File: src/rtl/cpu_defs.sv
// Shared CPU definitions: MULT/DIV op codes and sequencer states.
// The control unit uses the same op constants.
package cpu_defs;

    localparam logic MD_OP_MULT = 1'b0;
    localparam logic MD_OP_DIV  = 1'b1;

    typedef enum logic [1:0] {
        ST_MD_IDLE = 2'd0,
        ST_MD_MULT = 2'd1,
        ST_MD_DIV  = 2'd2,
        ST_MD_FIX  = 2'd3
    } md_state_t;

endpackage

File: src/rtl/div_step.sv
// One restoring-division iteration on unsigned magnitudes.
// Brings in the next dividend bit and trial-subtracts the divisor.
module div_step #(
    parameter int WIDTH = 32
) (
    input  logic [WIDTH-1:0] rem,
    input  logic [WIDTH-1:0] quotient,
    input  logic [WIDTH-1:0] divisor,
    output logic [WIDTH-1:0] rem_next,
    output logic [WIDTH-1:0] quot_next
);

    logic [WIDTH:0] shifted;
    logic           fits;

    // Shift in the next dividend bit; keep the difference only if it stays non-negative.
    always_comb begin
        shifted   = {rem, quotient[WIDTH-1]};
        fits      = (shifted >= {1'b0, divisor});
        rem_next  = fits ? WIDTH'(shifted - {1'b0, divisor})
                         : shifted[WIDTH-1:0];
        quot_next = {quotient[WIDTH-2:0], fits};
    end

endmodule

File: src/rtl/mult_div_unit.sv
// Multicycle signed MULT/DIV engine with HI/LO result registers.
// Works on operand magnitudes, then fixes the signs in a final cycle.
module mult_div_unit #(
    parameter int WIDTH = 32
) (
    input  logic             clk,
    input  logic             reset,
    input  logic             start,
    input  logic             op,
    input  logic [WIDTH-1:0] src_a,
    input  logic [WIDTH-1:0] src_b,
    output logic             busy,
    output logic             done,
    output logic             div_zero,
    output logic [WIDTH-1:0] hi,
    output logic [WIDTH-1:0] lo
);

    import cpu_defs::*;

    localparam int CW = (WIDTH > 1) ? $clog2(WIDTH) : 1;

    md_state_t          state;
    md_state_t          state_next;
    logic [CW-1:0]      cnt;
    logic [2*WIDTH-1:0] acc;
    logic [WIDTH-1:0]   opnd;
    logic               op_q;
    logic               neg_res;
    logic               neg_rem;
    logic               dz_pend;

    logic               accept;
    logic               last_iter;
    logic [WIDTH-1:0]   mag_a;
    logic [WIDTH-1:0]   mag_b;
    logic [WIDTH:0]     m_sum;
    logic [2*WIDTH-1:0] mul_next;
    logic [WIDTH-1:0]   d_rem_next;
    logic [WIDTH-1:0]   d_quo_next;

    // Operand magnitudes; an unsigned W-bit value still represents 2^(W-1).
    always_comb begin
        accept    = start && !busy && (state == ST_MD_IDLE);
        last_iter = (cnt == CW'(WIDTH - 1));
        mag_a     = src_a[WIDTH-1] ? -src_a : src_a;
        mag_b     = src_b[WIDTH-1] ? -src_b : src_b;
        m_sum     = {1'b0, acc[2*WIDTH-1:WIDTH]} + {1'b0, opnd};
        mul_next  = acc[0] ? {m_sum, acc[WIDTH-1:1]}
                           : {1'b0, acc[2*WIDTH-1:1]};
    end

    // Division keeps the remainder in acc's upper half, the quotient in the lower.
    div_step #(
        .WIDTH(WIDTH)
    ) u_div_step (
        .rem      (acc[2*WIDTH-1:WIDTH]),
        .quotient (acc[WIDTH-1:0]),
        .divisor  (opnd),
        .rem_next (d_rem_next),
        .quot_next(d_quo_next)
    );

    // Sequencer state register.
    always_ff @(posedge clk or negedge reset) begin
        if (!reset) state <= ST_MD_IDLE;
        else        state <= state_next;
    end

    // Next-state: divide by zero stays idle and reports on the next edge.
    always_comb begin
        state_next = state;
        unique case (state)
            ST_MD_IDLE: begin
                if (accept) begin
                    if (op == MD_OP_MULT)  state_next = ST_MD_MULT;
                    else if (src_b != '0)  state_next = ST_MD_DIV;
                end
            end
            ST_MD_MULT,
            ST_MD_DIV: if (last_iter) state_next = ST_MD_FIX;
            ST_MD_FIX: state_next = ST_MD_IDLE;
            default:   state_next = ST_MD_IDLE;
        endcase
    end

    // Datapath, counter, handshake and HI/LO result registers.
    always_ff @(posedge clk or negedge reset) begin
        if (!reset) begin
            busy     <= 1'b0;
            done     <= 1'b0;
            div_zero <= 1'b0;
            hi       <= '0;
            lo       <= '0;
            cnt      <= '0;
            acc      <= '0;
            opnd     <= '0;
            op_q     <= 1'b0;
            neg_res  <= 1'b0;
            neg_rem  <= 1'b0;
            dz_pend  <= 1'b0;
        end else begin
            done     <= 1'b0;
            div_zero <= 1'b0;
            unique case (state)
                ST_MD_IDLE: begin
                    if (dz_pend) begin
                        dz_pend  <= 1'b0;
                        busy     <= 1'b0;
                        done     <= 1'b1;
                        div_zero <= 1'b1;
                    end else if (accept) begin
                        busy    <= 1'b1;
                        cnt     <= '0;
                        op_q    <= op;
                        neg_res <= src_a[WIDTH-1] ^ src_b[WIDTH-1];
                        neg_rem <= src_a[WIDTH-1];
                        dz_pend <= (op == MD_OP_DIV) && (src_b == '0);
                        if (op == MD_OP_MULT) begin
                            acc  <= {{WIDTH{1'b0}}, mag_b};
                            opnd <= mag_a;
                        end else begin
                            acc  <= {{WIDTH{1'b0}}, mag_a};
                            opnd <= mag_b;
                        end
                    end
                end
                ST_MD_MULT: begin
                    acc <= mul_next;
                    cnt <= cnt + CW'(1);
                end
                ST_MD_DIV: begin
                    acc <= {d_rem_next, d_quo_next};
                    cnt <= cnt + CW'(1);
                end
                ST_MD_FIX: begin
                    busy <= 1'b0;
                    done <= 1'b1;
                    if (op_q == MD_OP_MULT) begin
                        {hi, lo} <= neg_res ? -acc : acc;
                    end else begin
                        lo <= neg_res ? -acc[WIDTH-1:0] : acc[WIDTH-1:0];
                        hi <= neg_rem ? -acc[2*WIDTH-1:WIDTH]
                                      : acc[2*WIDTH-1:WIDTH];
                    end
                end
                default: ;
            endcase
        end
    end

endmodule
File: config.mk
export PLATFORM = asap7
export DESIGN_NAME = mult_div_unit
export DESIGN_NICKNAME = d
export VERILOG_FILES = /design/src/rtl/cpu_defs.sv /design/src/rtl/div_step.sv /design/src/rtl/mult_div_unit.sv
export SDC_FILE = /design/constraint.sdc
export NUM_CORES = 1
export LEC_CHECK = 0
export ABC_AREA = 1
export BUFFER_PORTS_ARGS = -buffer_cell BUFx2_ASAP7_75t_R
export CORE_MARGIN = 2
export CORE_UTILIZATION = 45
export CORNER = TC
export CTS_CLUSTER_DIAMETER = 15
export DETAILED_ROUTE_END_ITERATION = 10
export PLACE_DENSITY_LB_ADDON = 0.1
export SYNTH_ARGS = -nofsm -noshare
export SYNTH_HDL_FRONTEND = slang
export SYNTH_SLANG_ARGS = --single-unit
File: constraint.sdc
# times in ps, capacitances in fF
create_clock -name clk -period 1120 [get_ports clk]
set_input_delay 224 -clock clk [delete_from_list [all_inputs] [get_ports clk]]
set_output_delay 224 -clock clk [all_outputs]
set_load 3 [all_outputs]
# Word-level counts from Yosys, hierarchy flattened
# Cells that the tools add are included.
# op_classes
addsub	8
n_lt_le_gt_ge	1
n_eq_ne	9
n_mux	30
bitwise	2
reduce_logical	16
# op_table
op	n
$mux 32	9
$mux 64	4
$pmux 64 s3	1
$neg 32->32	4
$neg 64->64	1
$add 32x32->33	1
$ge 33x32->1	1
$logic_not 32->1	1
$reduce_bool 32->1	1
$sub 32x32->32	1
$reduce_and 3->1	4
$mux 5	2
$pmux 5 s2	1
$mux 2	4
$mux 1	6
$pmux 2 s3	1
$add 5x1->5 const B	1
$eq 5x5->1 const B	1
$eq 2x2->1 const B	2
$ne 2x2->1 const B	2
$pmux 1 s2	2
$reduce_bool 2->1	2
$logic_and 1x1->1	3
$ne 3x2->1 const B	1
other kinds (10)	10
# word_totals
reg_bits	174
input_bits	68
out_inout_bits	67
wordCells	79

# Longest topological paths before layout
# Gate-level depths: netlist of the first run.
# logic_depth
word_depth	6
mapped_depth	16
depth_no_buf	14

# By module
# From an unflattened synthesis of the first run, not the netlist that was laid out.
# unflattened
cells_unflattened	2725
area_unflattened_um2	315.730
# by_module_without_submodules
module	n_inst	cells_per_inst	area_per_inst_um2	seq_area_each_um2
mult_div_unit	1	2016	246.038	65.960
div_step	1	709	69.692	0.000

# Worst setup path after synthesis of the first run
# Ideal clock, no wire load.
# synth_path
kind	input to register
start	input port src_b[4]
end	register state[1]
setup_ps	18.9
arrival_ps	475.4
t_required_ps	1101.1
slack_ps	625.7
path_stages	12
path_cell_list	NOR2x1 > NAND3x1 > NOR2x1 > AND2x2 > NAND3x1 > NOR3x1 > NAND2x1 > INVx1 > NAND2x1 > OAI21x1 > NAND2x1 > OA21x2
# synth_between
elab_chain_len	3
# synth_lines
item	line	text
start, declared	mult_div_unit.sv:11	input logic [WIDTH-1:0] src_b,
$reduce_bool 32->1	mult_div_unit.sv:77	else if (src_b != '0) state_next = ST_MD_DIV;
$ne 3x2->1 (no source line)	-	
$reduce_and 3->1 (no source line)	-	
end signal, assigned	mult_div_unit.sv:67	else state <= state_next;
end, declared	mult_div_unit.sv:23	md_state_t state;
# No other way between the ends.
# A chain may end at the register's enable or synchronous reset.

# Final worst setup path of the first run
# layout_path
start	register state[1]
end	register acc[56]
# layout_between
elab_chain_len	4
word_cells_on_any_way	9
cone_classes	4 x eq/ne; 1 x mux; 4 x reduce/logical
# layout_lines
item	line	text
$logic_not 2->1	mult_div_unit.sv:44, mult_div_unit.sv:105	
$logic_and 1x1->1	mult_div_unit.sv:44	accept = start && !busy && (state == ST_MD_IDLE);
$ne 2x2->1 (no source line)	-	
$reduce_and 3->1 (no source line)	-	
end signal, assigned	mult_div_unit.sv:120	acc <= {{WIDTH{1'b0}}, mag_b};
end signal, assigned	mult_div_unit.sv:123	acc <= {{WIDTH{1'b0}}, mag_a};
end signal, assigned	mult_div_unit.sv:129	acc <= mul_next;
end, declared	mult_div_unit.sv:26	logic [2*WIDTH-1:0] acc;
# Several ways; a longest one is shown, not always the timed one.

==> impl_metrics.toml, run 1 <==
[clock_tree]
clk_latency_ps = 88
cts_root_buf = "BUFx8"
cts_setup_buffers = 0
ctsHoldBuffers = 0
numCtsBuffers = 17
cts_max_path_buffers = 2
cts.sinks = 174
h-tree-depth = 4
post_cts_resize_count = 0
path_clk_slew_ps = 14
cts_tree = "built"

[sta]
tns_ps = 0
finClkSkew_ps = 12.6
hold_viol = 0
layout_min_cycle_time_ps = 665
worst_pin_slew_ps = 275
relSlewSlack = 0.140
rsz0062_at_grt = "false"
fmax_mhz = 1500
setup_ws_ps = 455
finalMaxSlewViolations = 0
setup_viol = 0
fin_crit_sh = 0.594

[logic_synthesis]
synth_area_um2 = 291
post_synth_xor_area_fraction = 0.114
synth-seq-cells = 174
synth_compound_area_frac = 0.297
ys_seq_area_frac = 0.227
synth_fa_ha_area_frac = 0.00456
synth-simple-area-share = 0.264
synth_comb_area_leader = "compound AO/OA/AOI/OAI gates"
yosysWarnings = 1
syn_avg_cell_area_um2 = 0.117
synth_cell_types = 45
syn_inst = 2489

[route]
drt_first_iter_violations = 520
routed_wirelength_um = 7880
dr.pass1.iters = 4
drcViolationCount = 0
detail-route-antenna-nets = 0
routed_via_density = 7.47
wl_m4_um = 720
wl_m2_um = 3290
vias = 22100
wl_per_cell_um = 2.66
m3_length_um = 3680

[placed_design]
placed_cell_area_um2 = 306
place_ws_ps = 462
dp.final_hpwl_um = 6460
place_congestion = 0.615
placed_cells = 2926
portBuffers = 134

[run_status]
status = "complete, no violations"

[setup_path]
cpLargestDelayFamily = "simple AND/OR/NAND/NOR gates"
cp_data_arrival_time_ps = 729
cpPeakStageDelay_ps = 148
critical_path_class = "reg2reg"
crit_path_max_fanout = 50
required_ps = 1183
worstPathCellList = "AND2x2, AO21x1, INVx1, AND2x2, INVx2, AND2x2, AOI21x1"
cp_slowest_cell = "INVx2"
worst-path-buf-inv = 2
end_kind = "flip-flop"
startpoint_type = "flip-flop"
timing.critical_path.mode_cell = "AND2x2"

[global_route]
grt_usage = 0.109
grt_start_max_net_pins = 117
grt_pass1_vias = 19500
grt_first_pass_wirelength_um = 11600
grt.overflow.total = 0

[floorplanning]
ioPinCount = 135
die_area_um2 = 866
fp.dieH_um = 29.4
die_w_um = 29.4
rows = 93
core_um2 = 636
start_util = 0.457

[power]
p_leak_nw = 208
peakVddDrop_uv = 3620
p_per_area_mw_per_mm2 = 8690

[cells_and_area]
finalNonFillerCells = 2959
fin_nets = 2784
final_layout_size_suffix_gt1_frac = 0.229
fin_area_um2 = 315
antenna_cells = 0
syn2layout_area_growth_pct = 8.28

[hold_path]
hp-class = "reg2reg"

[job]
drv_cap = 0
## path summary, 6_finish.rpt
path,start,to,slack [ps],cells after the start
max,state[1]$_DFFE_PN0P_,acc[56]$_DFFE_PN0P_,455,7
min,hi[16]$_DFFE_PN0P_,hi[16]$_DFFE_PN0P_,57,1
max reg2reg,state[1]$_DFFE_PN0P_,acc[56]$_DFFE_PN0P_,455,7
min reg2reg,hi[16]$_DFFE_PN0P_,hi[16]$_DFFE_PN0P_,57,1
max in group asynchronous,reset,opnd[16]$_DFFE_PN0P_,798,3
min in group asynchronous,reset,hi[23]$_DFFE_PN0P_,140,1
## flip-flops by register name (all words and copies together) (netlist names)
register	flops
lo	32
hi	32
neg_rem	1
div_zero	1
opnd	32
op_q	1
acc	64
neg_res	1
state	2
busy	1
dz_pend	1
done	1
cnt	5
## power breakdown
| part | internal, mW | switching [mW] |
|---|---|---|
| Clock | 0.109 | 0.0906 |
| Sequential | 0.326 | 0.167 |
| Combinational | 0.864 | 1.18 |
| Total | 1.30 | 1.44 |
## layer usage
metal	track usage	vias to the layer above	part of all wire
M7	0	-	0
M6	0	0	0
M5	0.0186	2	0.024
M4	0.0319	121	0.091
M3	0.209	1184	0.47
M2	0.270	12400	0.42
M1	-	8344	-
## through the flow
step           hold slack [ps]  total power, mW   util
2_1_floorplan             54.8             2.27      -
3_3_place_gp              56.6             2.51  0.482
3_5_place_dp              57.7             2.53  0.482
4_1_cts                   57.3             2.73  0.494
5_1_grt                   58.5             2.85  0.495
6_report                  56.5             2.74  0.495
## placed cells by master (no fill, tap or decap), types with 11 or more instances in the layout
master,n
AO221x1,33
AND2x2,101
INVx1,372
NOR2x1,285
NOR3x1,11
OR3x1,24
OA21x2,74
AND3x1,53
XOR2x2,141
BUFx16f,16
AOI21x1,226
NAND3x1,36
BUFx3,11
AO21x1,245
AND4x1,15
XNOR2x2,60
BUFx2,133
DFFASRHQNx1,174
NAND2x2,17
NAND2x1,240
AOI221x1,15
OAI21x1,156
TIEHIx1,174
## layout make-up
class | count | area [µm²]
Tap cell | 233 | 6.79
Sequential cell | 174 | 66.0
Inverter | 386 | 17.2
Clock buffer | 17 | 5.31
Fill cell | 3624 | 321
Clock inverter | 14 | 2.54
Timing Repair Buffer | 149 | 12.0
Multi-Input combinational cell | 1812 | 198
Tie cell | 174 | 7.61
## cell usage after synthesis (all sizes together)
library cell | n | share of area
INV | 386 | 0.059
NOR2 | 290 | 0.088
NAND2 | 257 | 0.081
AO21 | 245 | 0.074
AOI21 | 226 | 0.091
DFFASRHQN | 174 | 0.23
OAI21 | 156 | 0.063
XOR2 | 141 | 0.078
BUF | 116 | 0.035
AND2 | 105 | 0.032
OA21 | 74 | 0.026
XNOR2 | 66 | 0.037
AND3 | 53 | 0.016
NAND3 | 37 | 0.021
AO221 | 33 | 0.017
OR3 | 24 | 0.0072
AND4 | 15 | 0.0053
AOI221 | 15 | 0.011
NOR3 | 11 | 0.0061
AOI22 | 10 | 0.0050
OA22 | 10 | 0.0050
OR4 | 10 | 0.0035
OR2 | 8 | 0.0024
MAJ | 7 | 0.0032
AO22 | 5 | 0.0023
AO32 | 3 | 0.0012
AOI211 | 3 | 0.0018
AND5 | 2 | 0.00080
FA | 2 | 0.0014
OAI22 | 2 | 0.0010
OA211 | 1 | 0.00040
OR5 | 1 | 0.00040
TIEHI | 1 | 0.00015
## cell families (layout without fill, tap and decap cells)
family                   after synthesis  in the layout
AND/OR/NAND/NOR                      813            813
other                                  1            174
adder cells (fa/ha/maj)                9              9
AO/OA/AOI/OAI                        783            783
XOR/XNOR                             207            207
buffers and inverters                502            566
flip-flops                           174            174
(Power assumes the default switching activity.)
==> inputs of run 2 (changes only) <==
Clock period 1120 ps to 673 ps, I/O delays scaled along.
==> run 2 against run 1 <==
Net effect: hold slack worse by 2.0 ps; worst setup slack worse by 310 ps; register-to-register slack worse by 310 ps; combinational power is 68% higher; sequential share of layout area hardly changed; final area hardly changed; sequential power is 65% higher; die area stayed put; sequential cell count stayed put; clock skew is 3.3 ps lower; clock-buffer cell count is 4 higher; fmax is 26% higher.
==> impl_metrics.toml, run 2 (synthesis results as in run 1) <==
[floorplanning]
die_w_um = 29.4
core_um2 = 636
die_area_um2 = 866
ioPinCount = 135
rows = 93
start_util = 0.457
fp.dieH_um = 29.4

[setup_path]
cp_data_arrival_time_ps = 600
worstRegToRegCells = 14
required_ps = 745
cp_slowest_cell = "DFFASRHQNx1"
critical_path_class = "reg2reg"
end_kind = "flip-flop"
r2r-start = "acc[52]$_DFFE_PN0P_"
r2r_slack_ps = 145
startpoint_type = "flip-flop"
crit_path_max_fanout = 34
worstPathCellList = "XNOR2x2, NAND2x1, INVx1, NAND2x2, NOR2x2, INVx2, NOR2x1, NOR2x2, INVx2, OAI21x1, NAND2x2, NOR2x1, OAI21x1, NAND3x1"
cpPeakStageDelay_ps = 112
r2r-end = "acc[37]$_DFFE_PN0P_"
cpLargestDelayFamily = "simple AND/OR/NAND/NOR gates"
worst-path-buf-inv = 3

[power]
p_leak_nw = 209
peakVddDrop_uv = 5070
p_per_area_mw_per_mm2 = 14600

[cells_and_area]
final_common_cell = "INVx1"
finalNonFillerCells = 2969
fin_nets = 2793
multi_input_area_um2 = 198
ff_latch_area_um2 = 66.0
final_layout_size_suffix_gt1_frac = 0.231
largest_reg_flops = 64
top_register = "acc"
final_cell_mix = "372 x INVx1, 285 x NOR2x1, 245 x AO21x1, 240 x NAND2x1, 226 x AOI21x1"
syn2layout_area_growth_pct = 8.32
antenna_cells = 0
fillers = 3564

[route]
drcViolationCount = 0
routed_via_density = 7.64
detail-route-antenna-nets = 0
dr.pass1.iters = 5
routed_wirelength_um = 8290
wl_m2_um = 3180
drt_first_iter_violations = 473
wl_per_cell_um = 2.79
wl_m4_um = 906
vias = 22700
highest_layer = "M6"
m3_length_um = 3920

[sta]
fmax_mhz = 1890
tns_ps = 0
rsz0062_at_grt = "false"
finalMaxSlewViolations = 0
fin_crit_sh = 0.784
setup_viol = 0
layout_min_cycle_time_ps = 528
worst_pin_slew_ps = 307
hold_viol = 0
finClkSkew_ps = 9.29
relSlewSlack = 0.0419

[global_route]
grt_pass1_vias = 19900
grt.overflow.total = 0
grt_first_pass_wirelength_um = 12100
grt_start_max_net_pins = 63
grt_usage = 0.114

[clock_tree]
cts_max_path_buffers = 2
ctsHoldBuffers = 0
h-tree-depth = 4
clk_latency_ps = 85
cts.sinks = 174
cts_root_buf = "BUFx8"
post_cts_resize_count = 0
cts_setup_buffers = 0
cts_tree = "built"
numCtsBuffers = 17
path_clk_slew_ps = 15

[placed_design]
place_congestion = 0.624
placed_cells = 2937
dp.final_hpwl_um = 6800
portBuffers = 134

[job]
drv_cap = 0

[run_status]
status = "complete, no violations"

[hold_path]
hp-class = "in2async"
[run 2: per-stage QoR]
stage | utilization | cell area, µm² | hold WS (ps) | power (mW) | setup WS, ps
after floorplan | - | 298 | 54.8 | 3.78 | 268
after global placement | 0.483 | 307 | 57.3 | 4.21 | 181
after detailed placement | 0.483 | 307 | 57.5 | 4.23 | 179
after CTS | 0.495 | 315 | 53.0 | 4.57 | 176
after global routing | 0.495 | 315 | 54.9 | 4.75 | 133
final | 0.495 | 315 | 54.5 | 4.59 | 145
[run 2: worst max-delay path by stage]
stage / from / to / cells past startpoint
after floorplan: src_b[4] / state[1]$_DFFE_PN0P_ / 12
after global placement: acc[52]$_DFFE_PN0P_ / acc[58]$_DFFE_PN0P_ / 14
after detailed placement: acc[52]$_DFFE_PN0P_ / acc[58]$_DFFE_PN0P_ / 14
after CTS: acc[52]$_DFFE_PN0P_ / acc[50]$_DFFE_PN0P_ / 14
after global routing: acc[52]$_DFFE_PN0P_ / acc[37]$_DFFE_PN0P_ / 14
final: acc[52]$_DFFE_PN0P_ / acc[37]$_DFFE_PN0P_ / 14
[run 2: per-layer routing]
metal | vias to the layer above | global-route usage
M7 | - | 0
M6 | 0 | 0
M3 | 1460 | 0.222
M2 | 12700 | 0.273
M5 | 2 | 0.0282
M1 | 8363 | -
M4 | 177 | 0.0310
[run 2: worst reg2reg max path, stage delays in order (launching register included)]
cell and delay, ps:
DFFASRHQNx1 112, XNOR2x2 58, NAND2x1 14, INVx1 19, NAND2x2 18, NOR2x2 16
INVx2 9, NOR2x1 17, NOR2x2 16, INVx2 10, OAI21x1 13, NAND2x2 92
NOR2x1 91, OAI21x1 22, NAND3x1 11
[run 2: cell type report]
class / instances / share of cell area
repair buffers: 158 / 0.0385
tie cells: 174 / 0.0242
flip-flops and latches: 174 / 0.209
clock buffers: 21 / 0.0185
clock inverters: 11 / 0.00634
inverters: 386 / 0.0545
multi-input cells: 1812 / 0.627
well taps: 233 / 0.0216
[run 2: power breakdown]
| group | switching (mW) | total, mW | internal (mW) |
|---|---|---|---|
| clock network | 0.149 | 0.342 | 0.193 |
| registers | 0.271 | 0.814 | 0.543 |
| logic | 2.00 | 3.43 | 1.43 |
==> inputs of run 3 (changes only) <==
Clock period 673 ps to 470 ps, I/O delays scaled along.
==> run 3 against run 2 <==
Net effect: register-to-register slack got worse by 100 ps; largest cell class unchanged; worst setup slack got worse by 100 ps; clock power is 46% higher; via count up 0.75%; fmax grew 23%; largest power group unchanged; combinational power up 50%; clock skew down 0.19 ps.
==> impl_metrics.toml, run 3 (synthesis results as in run 1) <==
[power]
peakVddDrop_uv = 7220
p_per_area_mw_per_mm2 = 20900
pwr-share-comb = 0.771
clkPwrFrac = 0.075
internal-power_mw = 3.17
p_seq_frac = 0.154
p_switching_mw = 3.52
p_leak_nw = 216
sw_frac_of_total = 0.526

[route]
vias = 22900
dr.pass1.iters = 6
drt_first_iter_violations = 383
wl_per_cell_um = 2.80
routed_via_density = 7.55
drcViolationCount = 0
routed_wirelength_um = 8460
detail-route-antenna-nets = 0

[global_route]
grt_pass1_vias = 20300
grt.overflow.total = 0
grt_first_pass_wirelength_um = 12400
m2_usage = 0.274
grt_usage = 0.116
use_m4 = 0.0316
grt.busiest_layer = "M2"
grt_start_max_net_pins = 87
grtUsagem3 = 0.230

[floorplanning]
die_w_um = 29.4
ioPinCount = 135
core_um2 = 636
start_util = 0.457
fp.dieH_um = 29.4
rows = 93
die_area_um2 = 866

[run_status]
status = "complete, no violations"

[sta]
holdWs_ps = 12.9
finalMaxSlewViolations = 0
fin_crit_sh = 0.909
finClkSkew_ps = 9.10
layout_min_cycle_time_ps = 427
hold_viol = 0
worst_pin_slew_ps = 228
relSlewSlack = 0.288
rsz0062_at_grt = "false"
setup_viol = 0
tns_ps = 0
fmax_mhz = 2340

[setup_path]
r2r-end = "acc[32]$_DFFE_PN0P_"
cpLargestDelayFamily = "simple AND/OR/NAND/NOR gates"
cp_slowest_cell = "DFFASRHQNx1"
timing.critical_path.mode_cell = "NOR2x1"
required_ps = 532
cpPeakStageDelay_ps = 90
r2r_slack_ps = 43
startpoint_type = "flip-flop"
worstRegToRegCells = 13
crit_path_max_fanout = 25
r2r-start = "acc[43]$_DFFE_PN0P_"
end_kind = "flip-flop"
worstPathCellList = "XNOR2x2, NAND2x2, NOR2x1, INVx1, NOR2x1, NAND2x1, NOR2x1, OAI21x1, NAND2x2, BUFx6f, AOI21x1, OAI21x1, AOI21x1"
worst-path-buf-inv = 2
critical_path_class = "reg2reg"
cp_data_arrival_time_ps = 489

[clock_tree]
h-tree-depth = 4
cts.sinks = 174
cts_setup_buffers = 0
clk_latency_ps = 86
ctsHoldBuffers = 0
cts_tree = "built"
numCtsBuffers = 17
cts_root_buf = "BUFx8"
cts_max_path_buffers = 2
path_clk_slew_ps = 15
post_cts_resize_count = 0

[cells_and_area]
top_register = "acc"
final_common_cell = "INVx1"
syn2layout_area_growth_pct = 10.3
final_util = 0.504
antenna_cells = 0
largest_reg_flops = 64
fillers = 3585
final_layout_size_suffix_gt1_frac = 0.247
final_cell_mix = "372 x INVx1, 285 x NOR2x1, 245 x AO21x1, 240 x NAND2x1, 226 x AOI21x1"
ff_latch_area_um2 = 66.0
multi_input_area_um2 = 198
fin_nets = 2850
fin_area_um2 = 321

[hold_path]
hp-class = "in2async"

[placed_design]
dp.final_hpwl_um = 7040
placed_cell_area_um2 = 312
place_congestion = 0.641
portBuffers = 134

[job]
drv_cap = 0
==> run 3: changes by cell type in the layout (fill, tap and decap cells not counted) <==
cell | before | now
CKINVDCx10 | 0 | 2
CKINVDCx6p67 | 2 | 0
CKINVDCx5p33 | 1 | 4
INVx4 | 3 | 2
CKINVDCx8 | 1 | 0
INVx3 | 5 | 4
BUFx2 | 135 | 133
BUFx3 | 20 | 76
INVx8 | 0 | 2
INVx5 | 1 | 2
==> run 3: worst max path at each step <==
stage                         startpoint             endpoint  slack [ps]  cells after the start
floorplan           opnd[22]$_DFFE_PN0P_  acc[47]$_DFFE_PN0P_          97                     15
global placement                src_b[0]  acc[29]$_DFFE_PN0P_          53                     14
detailed placement              src_b[0]  acc[29]$_DFFE_PN0P_          52                     14
CTS                  acc[43]$_DFFE_PN0P_  acc[42]$_DFFE_PN0P_          52                     13
global route         acc[43]$_DFFE_PN0P_  acc[32]$_DFFE_PN0P_          29                     13
finish               acc[43]$_DFFE_PN0P_  acc[32]$_DFFE_PN0P_          43                     13
==> run 3: final cells by class <==
type,instances,share of cell area
clock inverter,14,0.00896
clock buffer,18,0.0171
inverter,386,0.0535
tie,174,0.0237
sequential,174,0.206
multi-input combinational,1812,0.616
timing repair buffer,215,0.0538
tap,233,0.0212
==> run 3: layer usage <==
metal / wire length [µm] / up-vias
M1: - / 8476
M2: 3200 / 12800
M3: 4010 / 1453
M4: 962 / 172
M5: 291 / 0
M6: 0 / 0
M7: 0 / -
==> run 3: stage by stage <==
stage,setup WS (ps),instances,power (mW)
finish,42.6,3026,6.69
global route,28.7,3026,6.93
CTS,51.6,3026,6.68
detailed placement,52.1,2994,6.17
global placement,52.5,2994,6.14
floorplan,96.9,2662,5.41
==> run 3: worst reg2reg max path, delay by kind of cell, from the launching register on <==
kind	cells	stage delay, ps
AND/OR/NAND/NOR	6	115
XOR/XNOR	1	59
AO/OA/AOI/OAI	4	91
buffers and inverters	2	50
flip-flops	1	90
==> run 3: power by group through the flow <==
stage	sequential (mW)	combinational [mW]	clock (mW)
3_3_place_gp	1.04	5.11	0
3_5_place_dp	1.04	5.12	0
5_1_grt	1.05	5.36	0.520
4_1_cts	1.03	5.14	0.505
6_report	1.03	5.16	0.499
2_1_floorplan	0.967	4.44	0
